==> config.mk <==
export PLATFORM = asap7
export DESIGN_NAME = traffic_light_monitor_flat
export DESIGN_NICKNAME = d
export VERILOG_FILES = /design/src/rtl/traffic_light_monitor_if.sv /design/src/rtl/traffic_light_monitor.sv /design/src/flat_wrapper.sv
export SDC_FILE = /design/constraint.sdc
export NUM_CORES = 1
export LEC_CHECK = 0
export ABC_AREA = 1
export BUFFER_PORTS_ARGS = -buffer_cell BUFx4_ASAP7_75t_R
export CELL_PAD_IN_SITES_DETAIL_PLACEMENT = 1
export CELL_PAD_IN_SITES_GLOBAL_PLACEMENT = 1
export CORE_AREA = 1 1 9.9 10.1
export CORNER = WC
export DETAILED_ROUTE_END_ITERATION = 8
export DIE_AREA = 0 0 10.9 11.1
export PLACE_DENSITY_LB_ADDON = 0.05
export SYNTH_ARGS = -nofsm -noshare
export SYNTH_HDL_FRONTEND = slang
export SYNTH_SLANG_ARGS = --single-unit
==> constraint.sdc <==
# times in ps, capacitances in fF
create_clock -name clk -period 560 [get_ports clk]
set_clock_uncertainty 20 [all_clocks]
set_input_delay 84 -clock clk [delete_from_list [all_inputs] [get_ports clk]]
set_output_delay 84 -clock clk [all_outputs]
set_load 1 [all_outputs]
==> src/rtl/traffic_light_monitor_if.sv <==
// Light-bus monitor interface: controller-side inputs plus monitor status outputs.
interface traffic_light_monitor_if #(
  parameter int unsigned CNT_W = 8
);
  logic             en;
  logic             clear;
  logic [2:0]       light_in;
  logic             fault;
  logic [3:0]       fault_flags;
  logic [1:0]       first_fault;
  logic [1:0]       obs_state;
  logic [CNT_W-1:0] dwell;
  logic [15:0]      cycle_cnt;

  // Side that drives the light bus and control, and reads status.
  modport master (
    output en, clear, light_in,
    input  fault, fault_flags, first_fault, obs_state, dwell, cycle_cnt
  );

  // Monitor side.
  modport slave (
    input  en, clear, light_in,
    output fault, fault_flags, first_fault, obs_state, dwell, cycle_cnt
  );
endinterface

==> src/rtl/traffic_light_monitor.sv <==
// Passive checker for the one-hot traffic light bus: tracks RED->GREEN->YELLOW,
// per-state dwell, sticky fault flags and completed light cycles.
module traffic_light_monitor #(
  parameter int unsigned CNT_W      = 8,
  parameter int unsigned MIN_RED    = 1,
  parameter int unsigned MIN_GREEN  = 1,
  parameter int unsigned MIN_YELLOW = 1,
  parameter int unsigned MAX_DWELL  = 16
) (
  input logic                    clk,
  input logic                    rst_n,
  traffic_light_monitor_if.slave mon
);

  typedef enum logic [1:0] {
    ST_SYNC   = 2'd0,
    ST_RED    = 2'd1,
    ST_GREEN  = 2'd2,
    ST_YELLOW = 2'd3
  } state_e;

  localparam logic [2:0]       L_RED     = 3'b001;
  localparam logic [2:0]       L_GREEN   = 3'b010;
  localparam logic [2:0]       L_YELLOW  = 3'b100;
  localparam logic [CNT_W-1:0] DWELL_SAT = '1;
  localparam logic [15:0]      CYC_SAT   = 16'hFFFF;

  state_e           state_q, state_d;
  logic [CNT_W-1:0] dwell_q, dwell_d;
  logic [15:0]      cyc_q, cyc_d;
  logic [3:0]       flags_q, flags_d;
  logic [1:0]       first_q, first_d;
  logic             fault_q, fault_d;

  logic             illegal;
  logic [2:0]       cur_light;
  logic [2:0]       succ_light;
  state_e           succ_state;
  logic [CNT_W-1:0] min_dwell;
  logic [3:0]       set_flags;
  logic [3:0]       base_flags;
  logic [1:0]       base_first;

  assign illegal = (mon.light_in != L_RED) && (mon.light_in != L_GREEN) &&
                   (mon.light_in != L_YELLOW);

  // Per-state expected light, legal successor and minimum dwell.
  always_comb begin
    cur_light  = L_RED;
    succ_light = L_GREEN;
    succ_state = ST_GREEN;
    min_dwell  = CNT_W'(MIN_RED);
    case (state_q)
      ST_GREEN: begin
        cur_light  = L_GREEN;
        succ_light = L_YELLOW;
        succ_state = ST_YELLOW;
        min_dwell  = CNT_W'(MIN_GREEN);
      end
      ST_YELLOW: begin
        cur_light  = L_YELLOW;
        succ_light = L_RED;
        succ_state = ST_RED;
        min_dwell  = CNT_W'(MIN_YELLOW);
      end
      default: ;
    endcase
  end

  // Next-state tracking, fault detection and sticky flag update.
  always_comb begin
    state_d   = state_q;
    dwell_d   = dwell_q;
    cyc_d     = cyc_q;
    set_flags = 4'b0000;

    if (!mon.en) begin
      state_d = ST_SYNC;
      dwell_d = '0;
    end else if (state_q == ST_SYNC) begin
      if (illegal) begin
        set_flags[0] = 1'b1;
      end else if (mon.light_in == L_RED) begin
        state_d = ST_RED;
        dwell_d = CNT_W'(1);
      end
    end else if (illegal) begin
      set_flags[0] = 1'b1;
      state_d      = ST_SYNC;
      dwell_d      = '0;
    end else if (mon.light_in == cur_light) begin
      if (dwell_q == CNT_W'(MAX_DWELL)) set_flags[3] = 1'b1;
      if (dwell_q != DWELL_SAT) dwell_d = dwell_q + CNT_W'(1);
    end else if (mon.light_in == succ_light) begin
      if (dwell_q < min_dwell) set_flags[2] = 1'b1;
      state_d = succ_state;
      dwell_d = CNT_W'(1);
      if (state_q == ST_YELLOW && cyc_q != CYC_SAT) cyc_d = cyc_q + 16'd1;
    end else begin
      set_flags[1] = 1'b1;
      state_d      = ST_SYNC;
      dwell_d      = '0;
    end

    // Clear applies first so a same-cycle fault lands on a clean slate.
    base_flags = mon.clear ? 4'b0000 : flags_q;
    base_first = mon.clear ? 2'd0 : first_q;
    flags_d    = base_flags | set_flags;
    first_d    = base_first;
    if (base_flags == 4'b0000 && set_flags != 4'b0000) begin
      if (set_flags[0])      first_d = 2'd0;
      else if (set_flags[1]) first_d = 2'd1;
      else if (set_flags[2]) first_d = 2'd2;
      else                   first_d = 2'd3;
    end
    fault_d = |flags_d;
  end

  // State and status registers.
  always_ff @(posedge clk or negedge rst_n) begin
    if (!rst_n) begin
      state_q <= ST_SYNC;
      dwell_q <= '0;
      cyc_q   <= '0;
      flags_q <= '0;
      first_q <= '0;
      fault_q <= 1'b0;
    end else begin
      state_q <= state_d;
      dwell_q <= dwell_d;
      cyc_q   <= cyc_d;
      flags_q <= flags_d;
      first_q <= first_d;
      fault_q <= fault_d;
    end
  end

  assign mon.obs_state   = 2'(state_q);
  assign mon.dwell       = dwell_q;
  assign mon.cycle_cnt   = cyc_q;
  assign mon.fault_flags = flags_q;
  assign mon.first_fault = first_q;
  assign mon.fault       = fault_q;

endmodule
==> src/flat_wrapper.sv <==
// flat-port wrapper written by rule: the top's interface ports become plain ports
module traffic_light_monitor_flat 
#(
  parameter int unsigned CNT_W      = 8,
  parameter int unsigned MIN_RED    = 1,
  parameter int unsigned MIN_GREEN  = 1,
  parameter int unsigned MIN_YELLOW = 1,
  parameter int unsigned MAX_DWELL  = 16
)
  (clk, rst_n, mon_en, mon_clear, mon_light_in, mon_fault, mon_fault_flags, mon_first_fault, mon_obs_state, mon_dwell, mon_cycle_cnt);
  traffic_light_monitor_if #(.CNT_W(CNT_W)) mon_i ();
  input logic clk;
  input logic rst_n;
  input wire logic [$bits(mon_i.en)-1:0] mon_en;
  input wire logic [$bits(mon_i.clear)-1:0] mon_clear;
  input wire logic [$bits(mon_i.light_in)-1:0] mon_light_in;
  output wire logic [$bits(mon_i.fault)-1:0] mon_fault;
  output wire logic [$bits(mon_i.fault_flags)-1:0] mon_fault_flags;
  output wire logic [$bits(mon_i.first_fault)-1:0] mon_first_fault;
  output wire logic [$bits(mon_i.obs_state)-1:0] mon_obs_state;
  output wire logic [$bits(mon_i.dwell)-1:0] mon_dwell;
  output wire logic [$bits(mon_i.cycle_cnt)-1:0] mon_cycle_cnt;
  assign mon_i.en = mon_en;
  assign mon_i.clear = mon_clear;
  assign mon_i.light_in = mon_light_in;
  assign mon_fault = mon_i.fault;
  assign mon_fault_flags = mon_i.fault_flags;
  assign mon_first_fault = mon_i.first_fault;
  assign mon_obs_state = mon_i.obs_state;
  assign mon_dwell = mon_i.dwell;
  assign mon_cycle_cnt = mon_i.cycle_cnt;
  traffic_light_monitor #(.CNT_W(CNT_W), .MIN_RED(MIN_RED), .MIN_GREEN(MIN_GREEN), .MIN_YELLOW(MIN_YELLOW), .MAX_DWELL(MAX_DWELL)) u_core (.clk(clk), .rst_n(rst_n), .mon(mon_i));
endmodule
==> results of run 1 <==
## power breakdown
group | total (W) | switching, W | internal, W
Clock | 0.0000317 | 0.0000185 | 0.0000132
Combinational | 0.0000205 | 0.0000121 | 0.00000791
Sequential | 0.0000347 | 0.000000906 | 0.0000337
Total | 0.0000868 | 0.0000315 | 0.0000548
## routing by layer
metal	vias to the layer above	wire (microns)
M4	24	38
M5	0	19
M6	0	0
M1	927	-
M3	84	314
M2	1325	274
M7	-	0
## metrics by stage
stage / worst slack [ps] / instances / util, % / total power [W]
detailed placement: 24.6 / 393 / 53.5 / 0.0000562
global placement: 30.3 / 393 / 53.5 / 0.0000561
floorplan: 84.6 / 290 / - / 0.0000509
global route: 3.31 / 402 / 54.4 / 0.0000906
finish: 23.1 / 402 / 54.4 / 0.0000868
CTS: 20.5 / 402 / 54.4 / 0.0000878
## final cells by class
| class | instances | area (sq um) | share of cell area (%) |
|---|---|---|---|
| clock buffers | 7 | 0.612 | 1.43 |
| inverters | 53 | 2.55 | 5.94 |
| tie cells | 33 | 1.44 | 3.36 |
| repair buffers | 47 | 4.56 | 10.6 |
| well taps | 66 | 1.92 | 4.48 |
| flip-flops and latches | 33 | 12.5 | 29.1 |
| multi-input cells | 163 | 19.3 | 45.0 |
## repair_timing
item | 4_1_cts | 5_1_grt
hold buffers | 2 | 0
endpoints found under the hold margin | 5 | 0
setup buffers | 0 | 0
## worst register-to-register path, stage by stage (launching register included)
cell,delay (ps)
DFFASRHQNx1,143
BUFx2,61
OAI21x1,23
AOI21x1,28
NAND2x2,40
INVx3,26
NAND3x2,34
BUFx2,85
OAI21x1,32
OAI21x1,17
## synthesized netlist by cell type
library cell and instances:
AND3x1 8, XOR2x2 18, NOR3x1 2, NAND2x1 20
NOR3x2 1, NAND3x2 3, INVx5 1, INVx1 43
AO21x2 1, NAND3x1 6, TIEHIx1 1, OR2x2 2
NOR2x1 19, OAI22x1 4, AO21x1 8, AND2x2 5
NAND2x2 5, BUFx12f 1, AND4x1 1, AOI211x1 1
AND2x4 1, OR3x1 3, OA21x2 4, INVx3 1
INVx4 1, BUFx6f 3, NOR2x2 1, DFFASRHQNx1 33
AO32x1 1, AOI21x1 7, OR4x1 1, BUFx2 4
XNOR2x2 1, XOR2x1 1, OAI21x1 39, INVx2 7
## sequential cells by signal (all words and copies together), names as in the netlist
| signal | cells |
|---|---|
| u_core.mon.obs_state | 2 |
| u_core.mon.fault_flags | 4 |
| u_core.mon.cycle_cnt | 16 |
| u_core.mon.dwell | 8 |
| u_core.mon.first_fault | 2 |
| u_core.mon.fault | 1 |
## worst max path at each step
| stage | start | endpoint | slack (ps) | cells after the start |
|---|---|---|---|---|
| final | u_core.mon.obs_state[0] | u_core.mon.cycle_cnt[10] | 23 | 9 |
| after global routing | u_core.mon.obs_state[1] | u_core.mon.cycle_cnt[3] | 3 | 10 |
| after CTS | u_core.mon.obs_state[0] | u_core.mon.cycle_cnt[10] | 20 | 9 |
| after detailed placement | u_core.mon.obs_state[0] | u_core.mon.cycle_cnt[10] | 25 | 9 |
| after global placement | u_core.mon.obs_state[0] | u_core.mon.cycle_cnt[14] | 30 | 9 |
| after floorplan | u_core.mon.obs_state[1] | u_core.mon.dwell[1] | 85 | 11 |
## kinds of logic after synthesis
group	after synthesis	synth area share [%]
other cells	1	0.123
buf+inv	61	10.0
compound gates	65	21.0
simple gates	78	24.4
flops	33	35.3
xor+xnor	20	9.09
==> run summary, run 1 <==
Status - finished, final reports clean
Power density cells - 2020 nW/um^2
All-Layer GR Usage - 7.01%
CTS sink cnt - 33
Leading cell type in the layout, fill and taps excluded - INVx1
Die width - 10.9 microns
Register-to-Register Path Depth - 9
Crit path launch type - register
Area contributors post-synth - DFFASRHQNx1 35%, OAI21x1 13%, XOR2x2 8.1%
Slew @ Worst Pin - 137 ps
GR Util M3 - 13.7%
Worst skew pair latency - 77 ps
Maximum vdd drop - 0.785 mV
Syn Area/Cell - 0.137 sq um
First-pass GRT wire length - 1100 microns
Die area - 121 sq um
Pin count of the biggest net entering global routing - 34
Reg-to-reg startpoint - u_core.mon.obs_state[0]
Fmax - 1860 MHz
Syn Inst Count - 258
Maximum Capacitance Violations - 0
Vert. Die Dim - 11.1 microns
Most frequent cells in the layout - 43 x INVx1, 39 x OAI21x1, 39 x BUFx4
Final Cell Area - 42.9 sq um
Pins Over Slew Limit - 0
Clock Tree Root - BUFx2
Leakage power total - 522 nW
Synth warn - 1
Fin crit share - 95.9%
GR Layer Usage M2 - 16.2%
Worst reg2reg endpoint - u_core.mon.cycle_cnt[10]
Relative slew slack - 57.0%
CTS tree - built
Post-route ant nets - 0
Initial DRC Count - 56
Hold Path Class - in2async
Sequential area share after synthesis - 35.3%
Antenna cell count - 0
Num ports - 40
RSZ-0062 raised after global routing - false
Critical Path AT - 561 ps
Register bit count reported by yosys - 33
Worst-path fanout max - 12
Starting Density - 44.9%
Crit path time final - 537 ps
Critical path data required time - 584 ps
Top cell type by total area after synthesis - DFFASRHQNx1
PostCTS Resize Cnt - 0
Worst setup path category - reg2reg
Clk slew on worst S/H paths - 51 ps
Post-DP Area - 42.2 sq um
Core ar. - 78.9 sq um
H-tree depth - 2
Routed WL - 647 microns
GPL Wtd Cong - 0.539
Slowest CP cell - DFFASRHQNx1
Vias per Instance - 5.87
Hold Slack - 18.3 ps
Worst path cell trace - BUFx2 -> OAI21x1 -> AOI21x1 -> NAND2x2 -> INVx3 -> NAND3x2 -> BUFx2 -> OAI21x1 -> OAI21x1
GRT overflow - 0
Fillers - 593
# rows - 33
R2r setup slk - 23 ps
Cts bufs inserted - 5
Post-synthesis cell area - 35.4 sq um
Synth cell types - 36
Area grow syn2layout - 21.2%
Drt first pass iters - 3
Net count, final - 343
Final Hold Viols - 0
HPWL after detailed placement - 503 microns
Max stage delay on crit path - 143 ps
Overall via count from detail_route - 2360
Crit path max-delay family - buffers and inverters
Cell mode on critical path - OAI21x1
Vias in the first global route - 2327
Setup TNS - 0 ps
Final setup violation count - 0
Buffers & Inverters on Critical Path - 3
WL/cell - 1.61 microns
GR Layer Usage M4 - 2.37%
GRT Max-Usage Layer - M2
Share of layout cells above drive strength 1 - 31.5%
Crit end category - register
I/O Buffers - 39
Synth top area share - 35.3%
Clock tree buffer depth - 2
DRC Markers - 0
Note: power is estimated with default switching activity, not from simulation.
==> run 2, diff against run 1 <==
==> constraint.sdc (replaced) <==
# times in ps, capacitances in fF
create_clock -name clk -period 518 [get_ports clk]
set_clock_uncertainty 20 [all_clocks]
set_input_delay 77.7 -clock clk [delete_from_list [all_inputs] [get_ports clk]]
set_output_delay 77.7 -clock clk [all_outputs]
set_load 1 [all_outputs]
==> run 2 against run 1 <==
Via count up 1.7%. Cell area increased by 1.8%. Routed wire length fell by 1.5%. Sequential power grew 7.8%. Cell count grew 2.0%. Total power grew 8.9%. Fmax is 7.3% higher. Critical endpoint is now u_core.mon.dwell[6]. Largest cell class unchanged. Highest routed layer unchanged.
==> run summary, run 2 (synthesized netlist as in run 1, its figures left out) <==
Status - finished, final reports clean
Clock tree buffer depth - 2 (unchanged)
Final Hold Viols - 0 (unchanged)
Reg-to-reg startpoint - u_core.mon.obs_state[0]
Die area - 121 sq um (unchanged)
Critical path data required time - 543 ps (-40 ps)
Cts bufs inserted - 5 (unchanged)
I/O Buffers - 39 (unchanged)
Num ports - 40 (unchanged)
Post-DP Area - 42.8 sq um (+1.4%)
Worst skew pair latency - 77 ps (about the same)
GPL Wtd Cong - 0.519 (-3.7%)
Combinational Power Share - 24.3% (+0.7 points)
Hold Slack - 14.8 ps (-3.51 ps)
Core ar. - 78.9 sq um (unchanged)
Pin count of the biggest net entering global routing - 34 (unchanged)
Hold Path Class - in2async
Die width - 10.9 microns (unchanged)
Levels on crit path - 11 (+2)
Psw - 0.0000348 W (+11%)
Setup crit end - u_core.mon.dwell[6]
Crit path time final - 500 ps (-36.5 ps)
Leading cell type in the layout, fill and taps excluded - INVx1
Final setup violation count - 0 (unchanged)
Vias in the first global route - 2346 (+0.82%)
CTS sink cnt - 33 (unchanged)
Worst setup path category - reg2reg
Net count, final - 351 (+2.3%)
M4 Routed Length - 34 microns (-11%)
Final Cell Area - 43.7 sq um (+1.8%)
Post-route ant nets - 0 (unchanged)
Register-to-Register Path Depth - 11 (+2)
Cell mode on critical path - NAND2x2
Routed WL - 637 microns (-1.5%)
R2r setup slk - 18 ps (-6 ps)
Buffers & Inverters on Critical Path - 4 (+1)
Relative slew slack - 59.3% (+2.3 points)
Fillers - 598 (+0.84%)
Worst-path fanout max - 7 (-5)
All-Layer GR Usage - 6.75% (-0.26 points)
Crit path launch type - register
DRT M2 WL - 283 microns (+3.3%)
Maximum Capacitance Violations - 0 (unchanged)
Most frequent cells in the layout - 43 x INVx1, 39 x OAI21x1, 39 x BUFx4
Clk pwr share - 36.2% (-0.3 points)
Vert. Die Dim - 11.1 microns (unchanged)
Crit path max-delay family - simple AND/OR/NAND/NOR gates
Flop pwr share - 39.5% (-0.5 points)
Worst path cell trace - BUFx2 -> INVx2 -> OAI21x1 -> AOI21x1 -> NAND2x2 -> INVx4 -> NAND2x2 -> NAND2x2 -> INVx2 -> OR2x2 -> OAI21x1
Clk slew on worst S/H paths - 50 ps (about the same)
Pint - 0.0000592 W (+8.0%)
Clock Tree Root - BUFx2
Slowest CP cell - DFFASRHQNx1
Multi-input gate area - 19.3 sq um (unchanged)
WL/cell - 1.55 microns (-3.5%)
Leakage power total - 542 nW (+3.8%)
Drt first pass iters - 2 (-1)
Overall via count from detail_route - 2401 (+1.7%)
Starting Density - 44.9% (unchanged)
Register Area - 12.5 sq um (unchanged)
Worst reg2reg endpoint - u_core.mon.dwell[6]
Fmax - 2000 MHz (+7.3%)
Area grow syn2layout - 23.3%
Fin crit share - 96.6% (+0.73 points)
GRT overflow - 0 (unchanged)
HPWL after detailed placement - 507 microns (+0.78%)
Maximum vdd drop - 0.734 mV (-6.5%)
M3 wire length - 304 microns (-3.2%)
Slew @ Worst Pin - 130 ps (-7.39 ps)
# rows - 33 (unchanged)
H-tree depth - 2 (unchanged)
Crit end category - register
Antenna cell count - 0 (unchanged)
Sw Ratio - 36.8% (+0.57 points)
Power density cells - 2160 nW/um^2 (+7.0%)
CTS tree - built
Max reg flops - 16 (unchanged)
CP startpoint - u_core.mon.obs_state[0]
DRC Markers - 0 (unchanged)
Share of layout cells above drive strength 1 - 33.1% (+1.6 points)
Critical Path AT - 526 ps (-35 ps)
Max stage delay on crit path - 132 ps (-11 ps)
Vias per Instance - 5.86 (-0.25%)
Pins Over Slew Limit - 0 (unchanged)
First-pass GRT wire length - 1080 microns (-1.8%)
Initial DRC Count - 30 (-46%)
run 2: changes by cell type in the layout (fill, tap and decap cells not counted), sizes merged:
cell	delta
INV	+1
BUF	+7
run 2: through the flow:
step | worst slack, ps | util, % | power, W | instances | setup TNS (ps)
3_5_place_dp | 8.61 | 54.2 | 0.0000610 | 400 | 0
3_3_place_gp | 12.7 | 54.2 | 0.0000608 | 400 | 0
2_1_floorplan | 42.6 | - | 0.0000550 | 290 | 0
4_1_cts | 2.95 | 55.2 | 0.0000950 | 409 | 0
5_1_grt | -0.256 | 55.4 | 0.0000985 | 410 | -0.287
6_report | 17.6 | 55.4 | 0.0000945 | 410 | 0
run 2: timing repair:
action	in CTS	in global routing
hold endpoints to repair	35	0
gates resized for setup	0	1
hold buffers	2	0
endpoints found under the setup margin	0	21
setup buffers	0	1
run 2: worst min-delay path by stage:
stage / start / end / slack, ps / cells after the start
6_report: rst_n / u_core.mon.dwell[7] / 15 / 2
5_1_grt: mon_clear / u_core.mon.fault_flags[3] / 12 / 3
4_1_cts: rst_n / u_core.mon.dwell[7] / 17 / 2
3_5_place_dp: u_core.mon.first_fault[1] / u_core.mon.first_fault[1] / 64 / 1
3_3_place_gp: u_core.mon.first_fault[1] / u_core.mon.first_fault[1] / 62 / 1
2_1_floorplan: rst_n / u_core.mon.cycle_cnt[0] / 29 / 0
run 2: layout make-up:
type / count / area share (%)
multi-input combinational: 163 / 44.2
sequential: 33 / 28.6
timing repair buffer: 55 / 12.1
inverter: 53 / 5.87
tap: 66 / 4.40
tie: 33 / 3.30
clock buffer: 6 / 1.23
clock inverter: 1 / 0.200
run 2: power by group through the flow:
stage | logic [W] | registers (W) | clock network [W]
floorplan | 0.0000165 | 0.0000385 | 0
global placement | 0.0000221 | 0.0000387 | 0
detailed placement | 0.0000222 | 0.0000387 | 0
CTS | 0.0000225 | 0.0000375 | 0.0000350
global route | 0.0000243 | 0.0000374 | 0.0000368
finish | 0.0000230 | 0.0000374 | 0.0000342
run 2: routing by layer:
layer	up-vias	share of wire, %	global-route usage [%]
M1	943	-	-
M2	1349	44	15.8
M3	85	48	13.5
M4	24	5.3	1.81
M5	0	2.4	1.67
M6	0	0	0
M7	-	0	0
==> run 3, diff against run 2 <==
--- a/config.mk
+++ b/config.mk
@@ -13,7 +13,7 @@
 export CORNER = WC
 export DETAILED_ROUTE_END_ITERATION = 8
 export DIE_AREA = 0 0 10.9 11.1
-export PLACE_DENSITY_LB_ADDON = 0.05
+export PLACE_DENSITY_LB_ADDON = 0.1
 export SYNTH_ARGS = -nofsm -noshare
 export SYNTH_HDL_FRONTEND = slang
 export SYNTH_SLANG_ARGS = --single-unit
==> run 3 against run 2 <==
Sequential share of layout area rose by 0.19 points. Cell count down 0.73%. Routed wire length increased by 1.4%. Cell area fell by 0.67%. Global-route usage grew 0.27 points. Utilization shrank 0.37 points. Fmax is 2.1% higher. Critical endpoint is now u_core.mon.cycle_cnt[12]. Die area is the same. Sequential power fell by 1%. Via count decreased by 1.5%. Largest power group unchanged.
==> run summary, run 3 (synthesized netlist as in run 1, its figures left out) <==
Worst skew pair latency - 78 ps (about the same)
Die width - 10.9 microns (unchanged)
Maximum vdd drop - 1.03 mV (+40%)
Routed WL - 646 microns (+1.4%)
Pwr Total - 0.0000949 W (+0.41%)
Clock Tree Root - BUFx2
Drt first pass iters - 3 (+1)
GRT overflow - 0 (unchanged)
Initial DRC Count - 40 (+33%)
CTS tree - built
Status - finished, final reports clean
Fin crit share - 94.6% (-2.0 points)
Slew @ Worst Pin - 129 ps (-0.852 ps)
Antenna cell count - 0 (unchanged)
Crit path time final - 490 ps (-10.4 ps)
GPL Wtd Cong - 0.552 (+6.4%)
Post-CTS Setup Inserts - 0 (unchanged)
Critical path data required time - 546 ps (+2 ps)
Most frequent cells in the layout - 43 x INVx1, 39 x OAI21x1, 39 x BUFx4
Net count, final - 347 (-1.1%)
First-pass GRT wire length - 1100 microns (+1.9%)
Share of layout cells above drive strength 1 - 32.6% (-0.59 points)
Relative slew slack - 59.6% (+0.27 points)
M4 Routed Length - 33 microns (-2.9%)
Setup TNS - 0 ps (unchanged)
Vias in the first global route - 2447 (+4.3%)
Worst reg2reg endpoint - u_core.mon.cycle_cnt[12]
Clk slew on worst S/H paths - 49 ps (about the same)
Num ports - 40 (unchanged)
Overall via count from detail_route - 2366 (-1.5%)
Post-DP Area - 42.6 sq um (-0.48%)
Fmax - 2040 MHz (+2.1%)
H-tree depth - 2 (unchanged)
CTS sink cnt - 33 (unchanged)
Crit path launch type - register
Vias per Instance - 5.81 (-0.73%)
Pins Over Slew Limit - 0 (unchanged)
Die area - 121 sq um (unchanged)
Max reg flops - 16 (unchanged)
Clock tree buffer depth - 2 (unchanged)
WL/cell - 1.59 microns (+2.2%)
DRC Markers - 0 (unchanged)
Area grow syn2layout - 22.5%
Fin cells - 407 (-0.73%)
HPWL after detailed placement - 520 microns (+2.6%)
Crit end category - register
Power density cells - 2190 nW/um^2 (+1.1%)
Vert. Die Dim - 11.1 microns (unchanged)
Post-route ant nets - 0 (unchanged)
DRT M2 WL - 273 microns (-3.5%)
Final setup violation count - 0 (unchanged)
Leakage power total - 535 nW (-1.4%)
Final Hold Viols - 0 (unchanged)
Maximum Capacitance Violations - 0 (unchanged)
Reg-to-reg startpoint - u_core.mon.obs_state[0]
Hold Path Class - in2async
M3 wire length - 320 microns (+5.3%)
I/O Buffers - 39 (unchanged)
DP Cell Count - 397 (-0.75%)
RSZ-0062 raised after global routing - false
Core ar. - 78.9 sq um (unchanged)
Leading cell type in the layout, fill and taps excluded - INVx1
Worst-path fanout max - 7 (unchanged)
Starting Density - 44.9% (unchanged)
Worst setup path category - reg2reg
Cts bufs inserted - 5 (unchanged)
Register-to-Register Path Depth - 11 (unchanged)
Critical Path AT - 517 ps (-8 ps)
Final Cell Area - 43.4 sq um (-0.67%)
Pin count of the biggest net entering global routing - 34 (unchanged)
R2r setup slk - 28 ps (+10 ps)
All-Layer GR Usage - 7.03% (+0.27 points)
# rows - 33 (unchanged)
[run 3: changes by cell type in the layout (fill, tap and decap cells not counted), sizes merged]
cell  previous run  this run
BUF             61        58
[run 3: stage by stage]
step | util (%) | worst slack, ps | hold slack (ps)
2_1_floorplan | - | 42.6 | 29.5
3_3_place_gp | 53.9 | 24.8 | 63.3
3_5_place_dp | 53.9 | 23.9 | 62.9
4_1_cts | 55.0 | 16.5 | 13.9
5_1_grt | 55.0 | 3.72 | 14.7
6_report | 55.0 | 28.0 | 16.4
[run 3: where the power goes]
part / total (W) / switching, W / internal, W / leakage (nW)
Combinational: 0.0000229 / 0.0000137 / 0.00000869 / 461
Clock: 0.0000350 / 0.0000201 / 0.0000149 / 10.0
Sequential: 0.0000370 / 0.000000521 / 0.0000364 / 64.2
[run 3: worst max-delay path, stage by stage (launching register included)]
cell and delay, ps:
DFFASRHQNx1 94, BUFx3 49, NOR2x2 38, NAND2x1 23, AOI21x1 28, NAND2x2 34
INVx3 25, NAND3x2 25, BUFx2 57, AOI211x1 27, INVx1 18, AOI21x1 18
[run 3: routing by layer]
layer | track usage [%] | vias up | share of wire (%)
M7 | 0 | - | 0
M6 | 0 | 0 | 0
M5 | 2.19 | 0 | 2.9
M4 | 2.40 | 27 | 5.1
M3 | 14.6 | 65 | 50
M2 | 15.0 | 1337 | 42
M1 | - | 937 | -
[run 3: layout make-up]
class                      count  area (sq um)
sequential                    33          12.5
timing repair buffer          51          4.94
inverter                      53          2.57
tap                           66          1.92
tie                           33          1.44
multi-input combinational    163          19.3
clock buffer                   7         0.612
clock inverter                 1        0.0729
fill                         591          35.5
[run 3: worst max-delay path by stage]
stage | startpoint | endpoint | slack, ps | depth (start not counted)
global route | u_core.mon.cycle_cnt[0] | u_core.mon.cycle_cnt[3] | 4 | 8
floorplan | u_core.mon.obs_state[1] | u_core.mon.dwell[1] | 43 | 11
CTS | u_core.mon.cycle_cnt[0] | u_core.mon.cycle_cnt[6] | 17 | 8
detailed placement | u_core.mon.cycle_cnt[0] | u_core.mon.cycle_cnt[6] | 24 | 8
global placement | u_core.mon.cycle_cnt[0] | u_core.mon.cycle_cnt[6] | 25 | 8
finish | u_core.mon.obs_state[0] | u_core.mon.cycle_cnt[12] | 28 | 11
[run 3: what timing repair did]
action                                 in CTS  in global routing
hold buffers                                2                  0
endpoints found under the hold margin      35                  0
setup endpoints to repair                   0                 10
gates resized for setup                     0                  1
